### config.mk
export PLATFORM = ihp-sg13g2
export DESIGN_NAME = nd_1to2
export DESIGN_NICKNAME = d
export VERILOG_FILES = /design/src/rtl/nd_1to2_pkg.sv /design/src/rtl/nd_msg_fifo.sv /design/src/rtl/nd_1to2.sv
export SDC_FILE = /design/constraint.sdc
export NUM_CORES = 1
export LEC_CHECK = 0
export BUFFER_PORTS_ARGS = -buffer_cell sg13g2_buf_2
export CORE_AREA = 30 30 277 157
export CTS_CLUSTER_DIAMETER = 60
export DETAILED_ROUTE_END_ITERATION = 6
export DIE_AREA = 0 0 307 187
export GPL_ROUTABILITY_DRIVEN = 1
export PLACE_DENSITY_LB_ADDON = 0.25
export SYNTH_ARGS = -nofsm -noshare
export SYNTH_HDL_FRONTEND = slang
export SYNTH_SLANG_ARGS = --single-unit
### constraint.sdc
create_clock -name i_clk -period 1.4 [get_ports i_clk]
set_input_delay 0.14 -clock i_clk [delete_from_list [all_inputs] [get_ports i_clk]]
set_output_delay 0.14 -clock i_clk [all_outputs]
set_load 0.1 [all_outputs]
### src/rtl/nd_1to2_pkg.sv
// ---------------------------------------------------------------------------
// nd_1to2_pkg : shared defaults and sender-state encoding for the 1-to-2 node
// Revision    : 1.0
// ---------------------------------------------------------------------------
`default_nettype none

package nd_1to2_pkg;

  localparam int NS_1to2_FSZ     = 4;
  localparam int NS_ADDRESS_SIZE = 6;
  localparam int NS_DATA_SIZE    = 4;
  localparam int NS_REDUN_SIZE   = 4;

  localparam int NUM_OUTS = 2;

  typedef enum logic [1:0] {
    SND_IDLE = 2'd0,
    SND_SEND = 2'd1,
    SND_WAIT = 2'd2
  } snd_state_t;

endpackage

`default_nettype wire

### src/rtl/nd_msg_fifo.sv
// ---------------------------------------------------------------------------
// nd_msg_fifo : power-of-two message FIFO with first-word-fall-through head
// Revision    : 1.0
// ---------------------------------------------------------------------------
`default_nettype none

module nd_msg_fifo
  import nd_1to2_pkg::*;
#(
  parameter int FSZ = NS_1to2_FSZ,
  parameter int ASZ = NS_ADDRESS_SIZE,
  parameter int DSZ = NS_DATA_SIZE,
  parameter int RSZ = NS_REDUN_SIZE
) (
  input  logic           i_clk,
  input  logic           clr,
  input  logic           push,
  input  logic           pop,
  input  logic [ASZ-1:0] in_src,
  input  logic [ASZ-1:0] in_dst,
  input  logic [DSZ-1:0] in_dat,
  input  logic [RSZ-1:0] in_red,
  output logic           full,
  output logic           empty,
  output logic [ASZ-1:0] head_src,
  output logic [ASZ-1:0] head_dst,
  output logic [DSZ-1:0] head_dat,
  output logic [RSZ-1:0] head_red
);

  localparam int            PW       = $clog2(FSZ);
  localparam logic [PW:0]   FULL_CNT = (PW+1)'(FSZ);

  logic [ASZ-1:0] src_mem [FSZ];
  logic [ASZ-1:0] dst_mem [FSZ];
  logic [DSZ-1:0] dat_mem [FSZ];
  logic [RSZ-1:0] red_mem [FSZ];

  logic [PW-1:0] wr_ptr;
  logic [PW-1:0] rd_ptr;
  logic [PW:0]   count;
  logic          do_push;
  logic          do_pop;

  // Full/empty come from registered occupancy, so a pop in the same cycle
  // never makes room for a push.
  assign full    = (count == FULL_CNT);
  assign empty   = (count == '0);
  assign do_push = push & ~full;
  assign do_pop  = pop & ~empty;

  always_ff @(posedge i_clk) begin
    if (clr) begin
      wr_ptr <= '0;
      rd_ptr <= '0;
      count  <= '0;
    end else begin
      if (do_push) wr_ptr <= wr_ptr + 1'b1;
      if (do_pop)  rd_ptr <= rd_ptr + 1'b1;
      case ({do_push, do_pop})
        2'b10:   count <= count + 1'b1;
        2'b01:   count <= count - 1'b1;
        default: count <= count;
      endcase
    end
  end

  always_ff @(posedge i_clk) begin
    if (do_push && !clr) begin
      src_mem[wr_ptr] <= in_src;
      dst_mem[wr_ptr] <= in_dst;
      dat_mem[wr_ptr] <= in_dat;
      red_mem[wr_ptr] <= in_red;
    end
  end

  assign head_src = src_mem[rd_ptr];
  assign head_dst = dst_mem[rd_ptr];
  assign head_dat = dat_mem[rd_ptr];
  assign head_red = red_mem[rd_ptr];

endmodule

`default_nettype wire

### src/rtl/nd_1to2.sv
// ---------------------------------------------------------------------------
// nd_1to2  : routes one 4-phase message input to two outputs by destination
// Revision : 1.0
// ---------------------------------------------------------------------------
`default_nettype none

module nd_1to2
  import nd_1to2_pkg::*;
#(
  parameter int FSZ   = NS_1to2_FSZ,
  parameter int ASZ   = NS_ADDRESS_SIZE,
  parameter int DSZ   = NS_DATA_SIZE,
  parameter int RSZ   = NS_REDUN_SIZE,
  parameter int PIVOT = 2**(ASZ-1)
) (
  input  logic           i_clk,
  input  logic           reset,
  output logic           ready,

  input  logic [ASZ-1:0] rcv0_src,
  input  logic [ASZ-1:0] rcv0_dst,
  input  logic [DSZ-1:0] rcv0_dat,
  input  logic [RSZ-1:0] rcv0_red,
  input  logic           rcv0_req,
  output logic           rcv0_ack,

  output logic [ASZ-1:0] snd0_src,
  output logic [ASZ-1:0] snd0_dst,
  output logic [DSZ-1:0] snd0_dat,
  output logic [RSZ-1:0] snd0_red,
  output logic           snd0_req,
  input  logic           snd0_ack,

  output logic [ASZ-1:0] snd1_src,
  output logic [ASZ-1:0] snd1_dst,
  output logic [DSZ-1:0] snd1_dat,
  output logic [RSZ-1:0] snd1_red,
  output logic           snd1_req,
  input  logic           snd1_ack
);

  localparam logic [ASZ:0] PIVOT_W = (ASZ+1)'(PIVOT);

  logic init;
  logic to_low;
  logic tgt_full;
  logic accept;

  logic [NUM_OUTS-1:0] push;
  logic [NUM_OUTS-1:0] pop;
  logic [NUM_OUTS-1:0] full;
  logic [NUM_OUTS-1:0] empty;
  logic [NUM_OUTS-1:0] out_ack;

  logic [ASZ-1:0] head_src [NUM_OUTS];
  logic [ASZ-1:0] head_dst [NUM_OUTS];
  logic [DSZ-1:0] head_dat [NUM_OUTS];
  logic [RSZ-1:0] head_red [NUM_OUTS];

  logic [ASZ-1:0] out_src  [NUM_OUTS];
  logic [ASZ-1:0] out_dst  [NUM_OUTS];
  logic [DSZ-1:0] out_dat  [NUM_OUTS];
  logic [RSZ-1:0] out_red  [NUM_OUTS];

  snd_state_t state [NUM_OUTS];
  snd_state_t nxt   [NUM_OUTS];

  // ready rises on the first edge out of reset; that same edge clears all state.
  always_ff @(posedge i_clk) begin
    if (reset) ready <= 1'b0;
    else       ready <= 1'b1;
  end

  assign init = reset | ~ready;

  // Input side: route by destination, stall while the chosen FIFO is full.
  assign to_low   = ({1'b0, rcv0_dst} < PIVOT_W);
  assign tgt_full = to_low ? full[0] : full[1];
  assign accept   = ~init & rcv0_req & ~rcv0_ack & ~tgt_full;
  assign push[0]  = accept & to_low;
  assign push[1]  = accept & ~to_low;

  always_ff @(posedge i_clk) begin
    if (init)                        rcv0_ack <= 1'b0;
    else if (accept)                 rcv0_ack <= 1'b1;
    else if (rcv0_ack && !rcv0_req)  rcv0_ack <= 1'b0;
  end

  nd_msg_fifo #(.FSZ(FSZ), .ASZ(ASZ), .DSZ(DSZ), .RSZ(RSZ)) u_fifo0 (
    .i_clk    (i_clk),
    .clr      (init),
    .push     (push[0]),
    .pop      (pop[0]),
    .in_src   (rcv0_src),
    .in_dst   (rcv0_dst),
    .in_dat   (rcv0_dat),
    .in_red   (rcv0_red),
    .full     (full[0]),
    .empty    (empty[0]),
    .head_src (head_src[0]),
    .head_dst (head_dst[0]),
    .head_dat (head_dat[0]),
    .head_red (head_red[0])
  );

  nd_msg_fifo #(.FSZ(FSZ), .ASZ(ASZ), .DSZ(DSZ), .RSZ(RSZ)) u_fifo1 (
    .i_clk    (i_clk),
    .clr      (init),
    .push     (push[1]),
    .pop      (pop[1]),
    .in_src   (rcv0_src),
    .in_dst   (rcv0_dst),
    .in_dat   (rcv0_dat),
    .in_red   (rcv0_red),
    .full     (full[1]),
    .empty    (empty[1]),
    .head_src (head_src[1]),
    .head_dst (head_dst[1]),
    .head_dat (head_dat[1]),
    .head_red (head_red[1])
  );

  assign out_ack = {snd1_ack, snd0_ack};

  // Output sequencers: the WAIT state guarantees a full ack cycle completes
  // before the next load, so a reload can never overlap a live request.
  always_comb begin
    for (int i = 0; i < NUM_OUTS; i++) begin
      nxt[i] = state[i];
      pop[i] = 1'b0;
      if (!init) begin
        case (state[i])
          SND_IDLE: begin
            if (!empty[i]) begin
              nxt[i] = SND_SEND;
              pop[i] = 1'b1;
            end
          end
          SND_SEND: if (out_ack[i])  nxt[i] = SND_WAIT;
          SND_WAIT: if (!out_ack[i]) nxt[i] = SND_IDLE;
          default:  nxt[i] = SND_IDLE;
        endcase
      end
    end
  end

  always_ff @(posedge i_clk) begin
    for (int i = 0; i < NUM_OUTS; i++) begin
      if (init) begin
        state[i]   <= SND_IDLE;
        out_src[i] <= '0;
        out_dst[i] <= '0;
        out_dat[i] <= '0;
        out_red[i] <= '0;
      end else begin
        state[i] <= nxt[i];
        if (pop[i]) begin
          out_src[i] <= head_src[i];
          out_dst[i] <= head_dst[i];
          out_dat[i] <= head_dat[i];
          out_red[i] <= head_red[i];
        end
      end
    end
  end

  assign snd0_req = (state[0] == SND_SEND);
  assign snd0_src = out_src[0];
  assign snd0_dst = out_dst[0];
  assign snd0_dat = out_dat[0];
  assign snd0_red = out_red[0];

  assign snd1_req = (state[1] == SND_SEND);
  assign snd1_src = out_src[1];
  assign snd1_dst = out_dst[1];
  assign snd1_dat = out_dat[1];
  assign snd1_red = out_red[1];

endmodule

`default_nettype wire
==> qor.txt, run 1 <==
Status: finished clean
Number of synthesis warnings: 1
Worst path max stage delay: 0.19 ns
Initial DRC Count: 144
Metal3 Wirelength: 15,400 µm
CTS tree: built
GRT Total Usage: 0.0684
Worst-Skew Late Latency: 0.30 ns
CP arrival: 1.49 ns
Die Ht: 187 µm
Critical-path top delay cell: dfrbpq_2
CP required: 1.57 ns
Initial antenna violation count: 0
Least-Margin Pin Slew: 0.292 ns
DR pass1 iterations: 4
Setup TNS: 0 ns
Area delta synth->final: 21.7%
Leakage: 0.715 µW
Cell Area, Synth: 17,800 µm²
Routed len/inst: 29.0 µm
Syn_area_per_cell: 25.2 µm²
Final Hold Viols: 0
Post-synthesis sequential area ratio: 0.615
Gr ovfl total: 0
Core area: 30,800 µm²
Fin crit share: 0.943
Max VDD drop: 0.0101 V
Hold WC Path Type: in -> reg
Worst-path clk slew: 0.03 ns
Power Dens Cells: 681 nW/µm²
Max Clock Skew: 0.00793 ns
Final setup violation count: 0
Count of cell types in the netlist: 27
Ports: 69
Vias in the first global route: 6,532
H-tree depth: 2
Fmax: 757 MHz
Ys flop type: dfrbpq_1
Layout cell share with drive strength beyond 1: 0.138
Root Driver: buf_8
Cell count after synthesis: 708
CTS Buf Count: 33
Max_cap viols: 0
Slew Limit Fails: 0
Dpl hpwl: 22,900 µm
Crit Path Max Fanout: 8
DRC: 0
# Taps: 0
Final core occ: 0.706
Metal4 wire len: 89 µm
Num rows: 33
ANT nets after route: 0
RePlAce Congestion: 0.477
Max-fanout violation count: 0
First-pass GRT wire length: 45,700 µm
Vias/cell: 5.52
Register bit total from synthesis: 224
IO buf count: 68
Starting Density: 0.580
Nets: 1,069
CP Capture Type: register
Metal2 WL: 14,800 µm
Startpoint types: register
Pin count of the biggest net entering global routing: 9
Die ar.: 57,400 µm²
Min cycle time layout: 1.32 ns
N_diodes: 0
Via count: 5,750
Final wirelength: 30,300 µm
Worst rel slew slack: 0.884
Die X: 307 µm
CP Cell Sequence: nand2b_1 -> nor3_2 -> and2_1 -> nand3_1 -> buf_8 -> buf_4 -> mux2_1
Clk sinks: 224
Longest Clk Path Bufs: 3
Kind of critical path: reg -> reg
final timing paths:
kind	from	endpoint	slack, ns	cells after the start
setup / recovery	ready	u_fifo1.dat_mem[2][3]	0.08	7
hold / removal	rcv0_req	rcv0_ack	0.03	3
setup reg to reg	ready	u_fifo1.dat_mem[2][3]	0.08	7
hold reg to reg	u_fifo0.dst_mem[2][5]	u_fifo0.dst_mem[2][5]	0.27	1
layout by cell type (no fill, tap or decap), drive strengths merged, types with 9 or more instances in the layout:
| cell | netlist | layout |
|---|---|---|
| mux4 | 40 | 40 |
| a21oi | 52 | 52 |
| buf | 66 | 174 |
| nor2 | 18 | 18 |
| nand2 | 84 | 84 |
| mux2 | 154 | 154 |
| tiehi | 1 | 224 |
| nand3 | 9 | 9 |
| dfrbpq | 224 | 224 |
| and2 | 10 | 10 |
Yosys cell counts (3+ instances only):
library cell | number | share of area
o21ai_1 | 3 | 0.0015
nor3_1 | 5 | 0.0025
xnor2_1 | 6 | 0.0049
nor2b_1 | 3 | 0.0015
nor2_1 | 18 | 0.0073
buf_4 | 15 | 0.012
nand2b_1 | 8 | 0.0041
mux4_1 | 40 | 0.085
inv_1 | 5 | 0.0015
nand3_1 | 9 | 0.0046
and2_1 | 10 | 0.0051
dfrbpq_1 | 224 | 0.61
mux2_1 | 154 | 0.16
nand4_1 | 3 | 0.0018
or2_1 | 4 | 0.0020
a21oi_1 | 52 | 0.026
buf_1 | 47 | 0.019
nand2_1 | 84 | 0.034
xor2_1 | 4 | 0.0033
worst max-delay path, delay by kind of cell (launching register included):
kind | cells | cell delay [ns]
buffers and inverters | 2 | 0.25
flip-flops | 1 | 0.19
multiplexers | 1 | 0.14
AND/OR/NAND/NOR | 4 | 0.63
cell type report:
class | count | area (µm²)
fill | 1302 | 9050
timing repair buffer | 144 | 1480
tie | 224 | 1630
multi-input combinational | 412 | 6230
clock buffer | 33 | 1390
sequential | 224 | 11000
inverter | 5 | 27.2
flip-flops by register name, summed over array words and instances (netlist names), 12 cells and up, named ones only:
name / flops
out_dst: 12
out_src: 12
u_fifo0.dat_mem: 16
u_fifo0.dst_mem: 24
u_fifo0.red_mem: 16
u_fifo0.src_mem: 24
u_fifo1.dat_mem: 16
u_fifo1.dst_mem: 24
u_fifo1.red_mem: 16
u_fifo1.src_mem: 24
routing by layer:
layer | global-route usage | vias to the layer above | part of all wire
Metal2 | 0.146 | 2585 | 0.49
Metal4 | 0 | 0 | 0.0029
Metal1 | - | 3148 | -
Metal5 | 0 | - | 0
Metal3 | 0.129 | 17 | 0.51
metrics by stage:
stage          hold WS, ns  setup slack, ns  std cells  total power, µW  instance area [µm²]
2_1_floorplan        0.191           0.0154        931             9780                19500
3_3_place_gp         0.263           0.0571       1005             9940                20300
4_1_cts            0.00335           0.0685       1041            14800                21700
5_1_grt             0.0119        -0.000244       1042            15100                21700
3_5_place_dp         0.265           0.0320       1005             9950                20300
6_report            0.0257           0.0796       1042            14800                21700
cells by family (layout without fill, tap and decap cells):
logic type,Yosys count,count (layout),share of synthesized area
buffers and inverters,71,182,0.0365
AOI/OAI and AO/OA,55,55,0.0280
and+or+nand+nor,153,153,0.0702
DFF,224,224,0.615
muxes,194,194,0.242
other,1,224,0.000407
xor gates and xnor gates,10,10,0.00813
power by group:
group	internal, µW	switching [µW]
clock network	3150	1760
registers	9060	109
logic	404	329
total	12600	2190
timing repair:
item / 4_1_cts / 5_1_grt
endpoints found under the hold margin: 3 / 0
endpoints found under the setup margin: 0 / 34
gates resized for setup: 0 / 5
hold buffers: 3 / 0
setup buffers: 0 / 1
Power figures use the tool's default switching activity.
==> run 2, diff against run 1 <==
--- a/config.mk
+++ b/config.mk
@@ -12,6 +12,7 @@
 export DIE_AREA = 0 0 307 187
 export GPL_ROUTABILITY_DRIVEN = 1
 export PLACE_DENSITY_LB_ADDON = 0.25
+export RECOVER_POWER = 100
 export SYNTH_ARGS = -nofsm -noshare
 export SYNTH_HDL_FRONTEND = slang
 export SYNTH_SLANG_ARGS = --single-unit
==> qor.txt, run 2 (synthesized netlist as in run 1, its figures left out) <==
Leakage: 0.715 µW (about the same)
CP arrival: 1.49 ns (about the same)
Worst reg2reg endpoint: u_fifo1.dat_mem[2][3]
Kind of critical path: reg -> reg
Power Dens Cells: 685 nW/µm² (+0.52%)
Worst path max stage delay: 0.19 ns (about the same)
Final core occ: 0.702 (-0.00407)
Min cycle time layout: 1.32 ns (-0.00262 ns)
Area delta synth->final: 21.0%
Routed len/inst: 29.0 µm (-0.28%)
Worst-Skew Late Latency: 0.29 ns (about the same)
Commonest non-fill, non-tap cells in the layout: tiehi (224), dfrbpq_1 (223), mux2_1 (154)
Clk sinks: 224 (unchanged)
Die X: 307 µm (unchanged)
CP Cell Sequence: nand2b_1 -> nor3_2 -> and2_1 -> nand3_1 -> buf_8 -> buf_4 -> mux2_1
Int Pwr: 12,600 µW (about the same)
Pin count of the biggest net entering global routing: 9 (unchanged)
Initial antenna violation count: 0 (unchanged)
Ports: 69 (unchanged)
Worst path buffer plus inverter count: 2 (unchanged)
Global-route track usage on Metal3: 0.129 (unchanged)
Die ar.: 57,400 µm² (unchanged)
Leading cell type in the layout, fill and taps excluded: tiehi
Max VDD drop: 0.0107 V (+6.2%)
GRT Max-Usage Layer: Metal2
Layout cell share with drive strength beyond 1: 0.0931 (-0.0451)
Fin crit share: 0.941 (-0.00187)
CTS Buf Count: 33 (unchanged)
Longest Clk Path Bufs: 3 (unchanged)
Metal2 Usage GRT: 0.146 (unchanged)
# Taps: 0 (unchanged)
Final setup violation count: 0 (unchanged)
Nets: 1,069 (unchanged)
RSZ-0062 raised after global routing: no
Worst-path clk slew: 0.03 ns (about the same)
Fmax: 759 MHz (+0.20%)
NetSw: 2190 µW (-0.23%)
Register share of total power: 0.619 (about the same)
Dpl hpwl: 22,900 µm (unchanged)
Starting Density: 0.580 (unchanged)
ANT nets after route: 0 (unchanged)
Root Driver: buf_8
Vias in the first global route: 6,532 (unchanged)
Vias/cell: 5.52 (about the same)
Max Clock Skew: 0.00715 ns (-0.000778 ns)
DR pass1 iterations: 4 (unchanged)
Die Ht: 187 µm (unchanged)
H-tree depth: 2 (unchanged)
Core area: 30,800 µm² (unchanged)
Crit Path Max Fanout: 8 (unchanged)
GRT Total Usage: 0.0684 (unchanged)
Critical-path top delay cell: dfrbpq_2
Status: finished clean
Num rows: 33 (unchanged)
Worst Setup SP: ready
Crit. path cell count: 7 (unchanged)
Max_cap viols: 0 (unchanged)
Least-Margin Pin Slew: 0.434 ns (+0.142 ns)
Slew Limit Fails: 0 (unchanged)
CTS tree: built
Hold WC Path Type: in -> reg
RR Startpoint: ready
Startpoint types: register
R2R Setup Slk: 0.08 ns (about the same)
Comb power frac: 0.049 (about the same)
CP top delay family: simple AND/OR/NAND/NOR gates
N_diodes: 0 (unchanged)
Via count: 5,755 (+0.087%)
IO buf count: 68 (unchanged)
First-pass GRT wire length: 45,700 µm (unchanged)
Critical Path End: u_fifo1.dat_mem[2][3]
Sw frac: 0.148 (-0.000246)
Worst rel slew slack: 0.827 (-0.0566)
Setup TNS: 0 ns (unchanged)
Initial DRC Count: 144 (unchanged)
Gr ovfl total: 0 (unchanged)
Max-fanout violation count: 0 (unchanged)
DRC: 0 (unchanged)
Clk pwr share: 0.331 (about the same)
Final Hold Viols: 0 (unchanged)
Worst-case reg-to-reg path depth: 7 (unchanged)
Final wirelength: 30,200 µm (-0.28%)
RePlAce Congestion: 0.477 (unchanged)
GR Layer Usage Metal4: 0 (unchanged)
CP required: 1.57 ns (about the same)
CP Capture Type: register
run 2: cell types whose count changed in the layout (fill, tap and decap cells not counted):
cell | before | now
buf_1 | 37 | 84
buf_2 | 80 | 37
buf_4 | 14 | 12
buf_8 | 15 | 13
run 2: how the worst min path moves through the flow:
stage / start / endpoint / slack (ns) / depth (start not counted)
2_1_floorplan: reset / ready / 0.19 / 1
3_5_place_dp: u_fifo0.dst_mem[2][5] / u_fifo0.dst_mem[2][5] / 0.27 / 1
3_3_place_gp: u_fifo0.dst_mem[2][5] / u_fifo0.dst_mem[2][5] / 0.26 / 1
5_1_grt: rcv0_req / rcv0_ack / 0.01 / 3
6_report: rcv0_req / rcv0_ack / 0.03 / 3
4_1_cts: rcv0_req / rcv0_ack / 0.003 / 3
run 2: final cells by class:
| type | count | area, µm² |
|---|---|---|
| tie | 224 | 1630 |
| fill | 1331 | 9170 |
| inverter | 5 | 27.2 |
| timing repair buffer | 144 | 1360 |
| multi-input combinational | 412 | 6230 |
| sequential | 224 | 11000 |
| clock buffer | 33 | 1390 |
run 2: repair_timing:
item | in CTS | in global routing
setup endpoints to repair | 0 | 34
hold endpoints to repair | 3 | 0
gates resized for setup | 0 | 5
hold buffers | 3 | 0
setup buffers | 0 | 1
run 2: stage by stage:
stage / area (µm²) / hold slack, ns / std cells / worst slack (ns) / total power (µW)
after floorplan: 19500 / 0.191 / 931 / 0.0154 / 9780
after global placement: 20300 / 0.263 / 1005 / 0.0571 / 9940
after detailed placement: 20300 / 0.265 / 1005 / 0.0320 / 9950
after CTS: 21700 / 0.00335 / 1041 / 0.0685 / 14800
after global routing: 21600 / 0.0119 / 1042 / 0.000194 / 15100
final: 21600 / 0.0263 / 1042 / 0.0822 / 14800
run 2: power groups by stage:
stage	logic (µW)	registers, µW	clock network (µW)
after floorplan	547	9230	0
after global placement	703	9230	0
after detailed placement	714	9240	0
after CTS	727	9160	4940
after global routing	791	9180	5150
final	728	9160	4900
run 2: metal layers:
| metal | routed length (µm) | vias up |
|---|---|---|
| Metal1 | - | 3142 |
| Metal3 | 15500 | 18 |
| Metal4 | 137 | 0 |
| Metal2 | 14600 | 2595 |
| Metal5 | 0 | - |
run 2: tightest hold or removal path, cell delays in order:
cell    delay (ns)
buf_2         0.06
inv_1         0.05
nor3_1        0.04
==> run 3, diff against run 2 <==
--- a/config.mk
+++ b/config.mk
@@ -6,10 +6,11 @@
 export NUM_CORES = 1
 export LEC_CHECK = 0
 export BUFFER_PORTS_ARGS = -buffer_cell sg13g2_buf_2
-export CORE_AREA = 30 30 277 157
+export CORE_AREA = 30 30 275 156
+export CTS_BUF_LIST = sg13g2_buf_8
 export CTS_CLUSTER_DIAMETER = 60
 export DETAILED_ROUTE_END_ITERATION = 6
-export DIE_AREA = 0 0 307 187
+export DIE_AREA = 0 0 305 186
 export GPL_ROUTABILITY_DRIVEN = 1
 export PLACE_DENSITY_LB_ADDON = 0.25
 export RECOVER_POWER = 100
==> qor.txt, run 3 (synthesized netlist as in run 1, its figures left out) <==
Comb power frac: 0.056 (+0.007)
Startpoint types: register
Starting Density: 0.586 (+0.00570)
Max-fanout violation count: 0 (unchanged)
Sw frac: 0.149 (+0.00105)
Longest Clk Path Bufs: 3 (unchanged)
Metal2 Usage GRT: 0.148 (+0.00185)
Worst-case reg-to-reg path depth: 7 (unchanged)
Commonest non-fill, non-tap cells in the layout: tiehi (224), dfrbpq_1 (223), mux2_1 (154)
Vias in the first global route: 6,402 (-2.0%)
Final Hold Viols: 0 (unchanged)
Clk sinks: 224 (unchanged)
Ports: 69 (unchanged)
Power Dens Cells: 624 nW/µm² (-8.9%)
RePlAce Congestion: 0.481 (+0.90%)
Vias/cell: 5.40 (-2.2%)
RSZ-0062 raised after global routing: no
Final wirelength: 29,900 µm (-0.74%)
Pin count of the biggest net entering global routing: 9 (unchanged)
Area delta synth->final: 17.9%
Hold WC Path Type: in -> reg
Final setup violation count: 0 (unchanged)
Int Pwr: 11,200 µW (-11%)
Clk pwr share: 0.247 (-0.084)
Min cycle time layout: 1.30 ns (-0.0136 ns)
Die ar.: 56,700 µm² (-1.2%)
DR pass1 iterations: 4 (unchanged)
Critical-path top delay cell: dfrbpq_1
Initial DRC Count: 138 (-4.2%)
Worst path max stage delay: 0.22 ns (+0.03 ns)
Num rows: 33 (unchanged)
GRT Max-Usage Layer: Metal2
Slew Limit Fails: 0 (unchanged)
Fin crit share: 0.932 (-0.00969)
Worst path buffer plus inverter count: 2 (unchanged)
Metal3 Wirelength: 15,200 µm (-1.9%)
Least-Margin Pin Slew: 0.451 ns (+0.0177 ns)
Metal4 wire len: 94 µm (-31%)
Root Driver: buf_8
Crit Path Max Fanout: 6 (-2)
CP most frequent cell: buf_1
Metal2 WL: 14,700 µm (+0.83%)
Nets: 1,077 (+0.75%)
Core area: 30,500 µm² (-0.97%)
Via count: 5,674 (-1.4%)
Post-route cell area: 21,000 µm² (-2.6%)
NetSw: 1960 µW (-11%)
Worst-Skew Late Latency: 0.26 ns (-0.03 ns)
Gr ovfl total: 0 (unchanged)
Die X: 305 µm (-0.65%)
Layout cell share with drive strength beyond 1: 0.0962 (+0.00310)
First-pass GRT wire length: 45,600 µm (-0.25%)
Dpl hpwl: 23,500 µm (+2.6%)
Status: finished clean
GR Layer Usage Metal4: 0 (unchanged)
Kind of critical path: reg -> reg
Leakage: 0.717 µW (+0.33%)
Fmax: 767 MHz (+1.0%)
Die Ht: 186 µm (-0.53%)
ANT nets after route: 0 (unchanged)
Hold path depth: 2 (-1)
CP Cell Sequence: nor2_1 -> a21oi_2 -> buf_1 -> nand2_1 -> or3_1 -> buf_1 -> mux2_1
Worst-path clk slew: 0.03 ns (about the same)
CP top delay family: simple AND/OR/NAND/NOR gates
Register share of total power: 0.697 (+0.078)
N_diodes: 0 (unchanged)
Initial antenna violation count: 0 (unchanged)
Crit. path cell count: 7 (unchanged)
GRT Total Usage: 0.0692 (+0.000751)
CP Capture Type: register
Max_cap viols: 0 (unchanged)
Worst rel slew slack: 0.820 (-0.00706)
IO buf count: 68 (unchanged)
H-tree depth: 2 (unchanged)
Area post-placement: 20,200 µm² (-0.26%)
CTS tree: built
Max Clock Skew: 0.00773 ns (+0.000582 ns)
# Taps: 0 (unchanged)
CTS Buf Count: 33 (unchanged)
Hold Slack: 0.0300 ns (+0.00368 ns)
CP required: 1.54 ns (-0.03 ns)
CP arrival: 1.45 ns (-0.04 ns)
Global-route track usage on Metal3: 0.130 (+0.00124)
DRC: 0 (unchanged)
Max VDD drop: 0.0204 V (+91%)
Leading cell type in the layout, fill and taps excluded: tiehi
Routed len/inst: 28.5 µm (-1.5%)
## run 3: cell count changes in the layout (fill, tap and decap cells not counted), sizes merged
cell,before,now
buf,174,184
dlygate4sd3,3,1
## run 3: metal layers
| layer | part of all wire | up-vias |
|---|---|---|
| Metal1 | - | 3159 |
| Metal4 | 0.0031 | 0 |
| Metal5 | 0 | - |
| Metal2 | 0.49 | 2493 |
| Metal3 | 0.51 | 22 |
## run 3: power groups by stage
stage                     sequential, µW  combinational [µW]  clock (µW)
after floorplan                     9230                 547           0
after global placement              9240                 713           0
after detailed placement            9240                 721           0
after CTS                           9150                 728        3280
after global routing                9170                 803        3500
final                               9150                 735        3250
## run 3: worst register-to-register path: cells and delay by family, from the launching register on
| kind | cells | stage delay, ns |
|---|---|---|
| muxes | 1 | 0.21 |
| AOI/OAI and AO/OA | 1 | 0.14 |
| buffers and inverters | 2 | 0.31 |
| and+or+nand+nor | 3 | 0.31 |
| DFF | 1 | 0.22 |
## run 3: layout make-up
class	instances	area, µm²
fillers	1341	9440
clock buffers	33	778
multi-input cells	412	6220
inverters	5	27.2
flip-flops and latches	224	11000
repair buffers	152	1410
tie cells	224	1630
## run 3: path summary, 6_finish.rpt
check	startpoint	endpoint	slack [ns]
worst max-delay path	u_fifo0.count[0]	u_fifo0.red_mem[0][0]	0.1
worst min-delay path	snd0_ack	state[0][1]	0.03
worst max register to register	u_fifo0.count[0]	u_fifo0.red_mem[0][0]	0.1
worst min register to register	u_fifo0.dst_mem[1][5]	u_fifo0.dst_mem[1][5]	0.27
## run 3: stage by stage
stage                     TNS [ns]  instances  total power (µW)  setup WS [ns]   util
after floorplan                  0        931              9780         0.0154      -
after global placement     -0.0948       1007              9950        -0.0146  0.663
after detailed placement    -0.337       1007              9960        -0.0301  0.663
after CTS                        0       1041             13200        0.00432  0.690
after global routing             0       1050             13500        0.00130  0.690
final                            0       1050             13100         0.0958  0.690
## run 3: timing repair
item	in CTS	in global routing
setup buffers	0	9
gates resized for setup	1	1
hold buffers	1	0
hold endpoints to repair	1	0
endpoints found under the setup margin	17	94
pin swaps	0	4
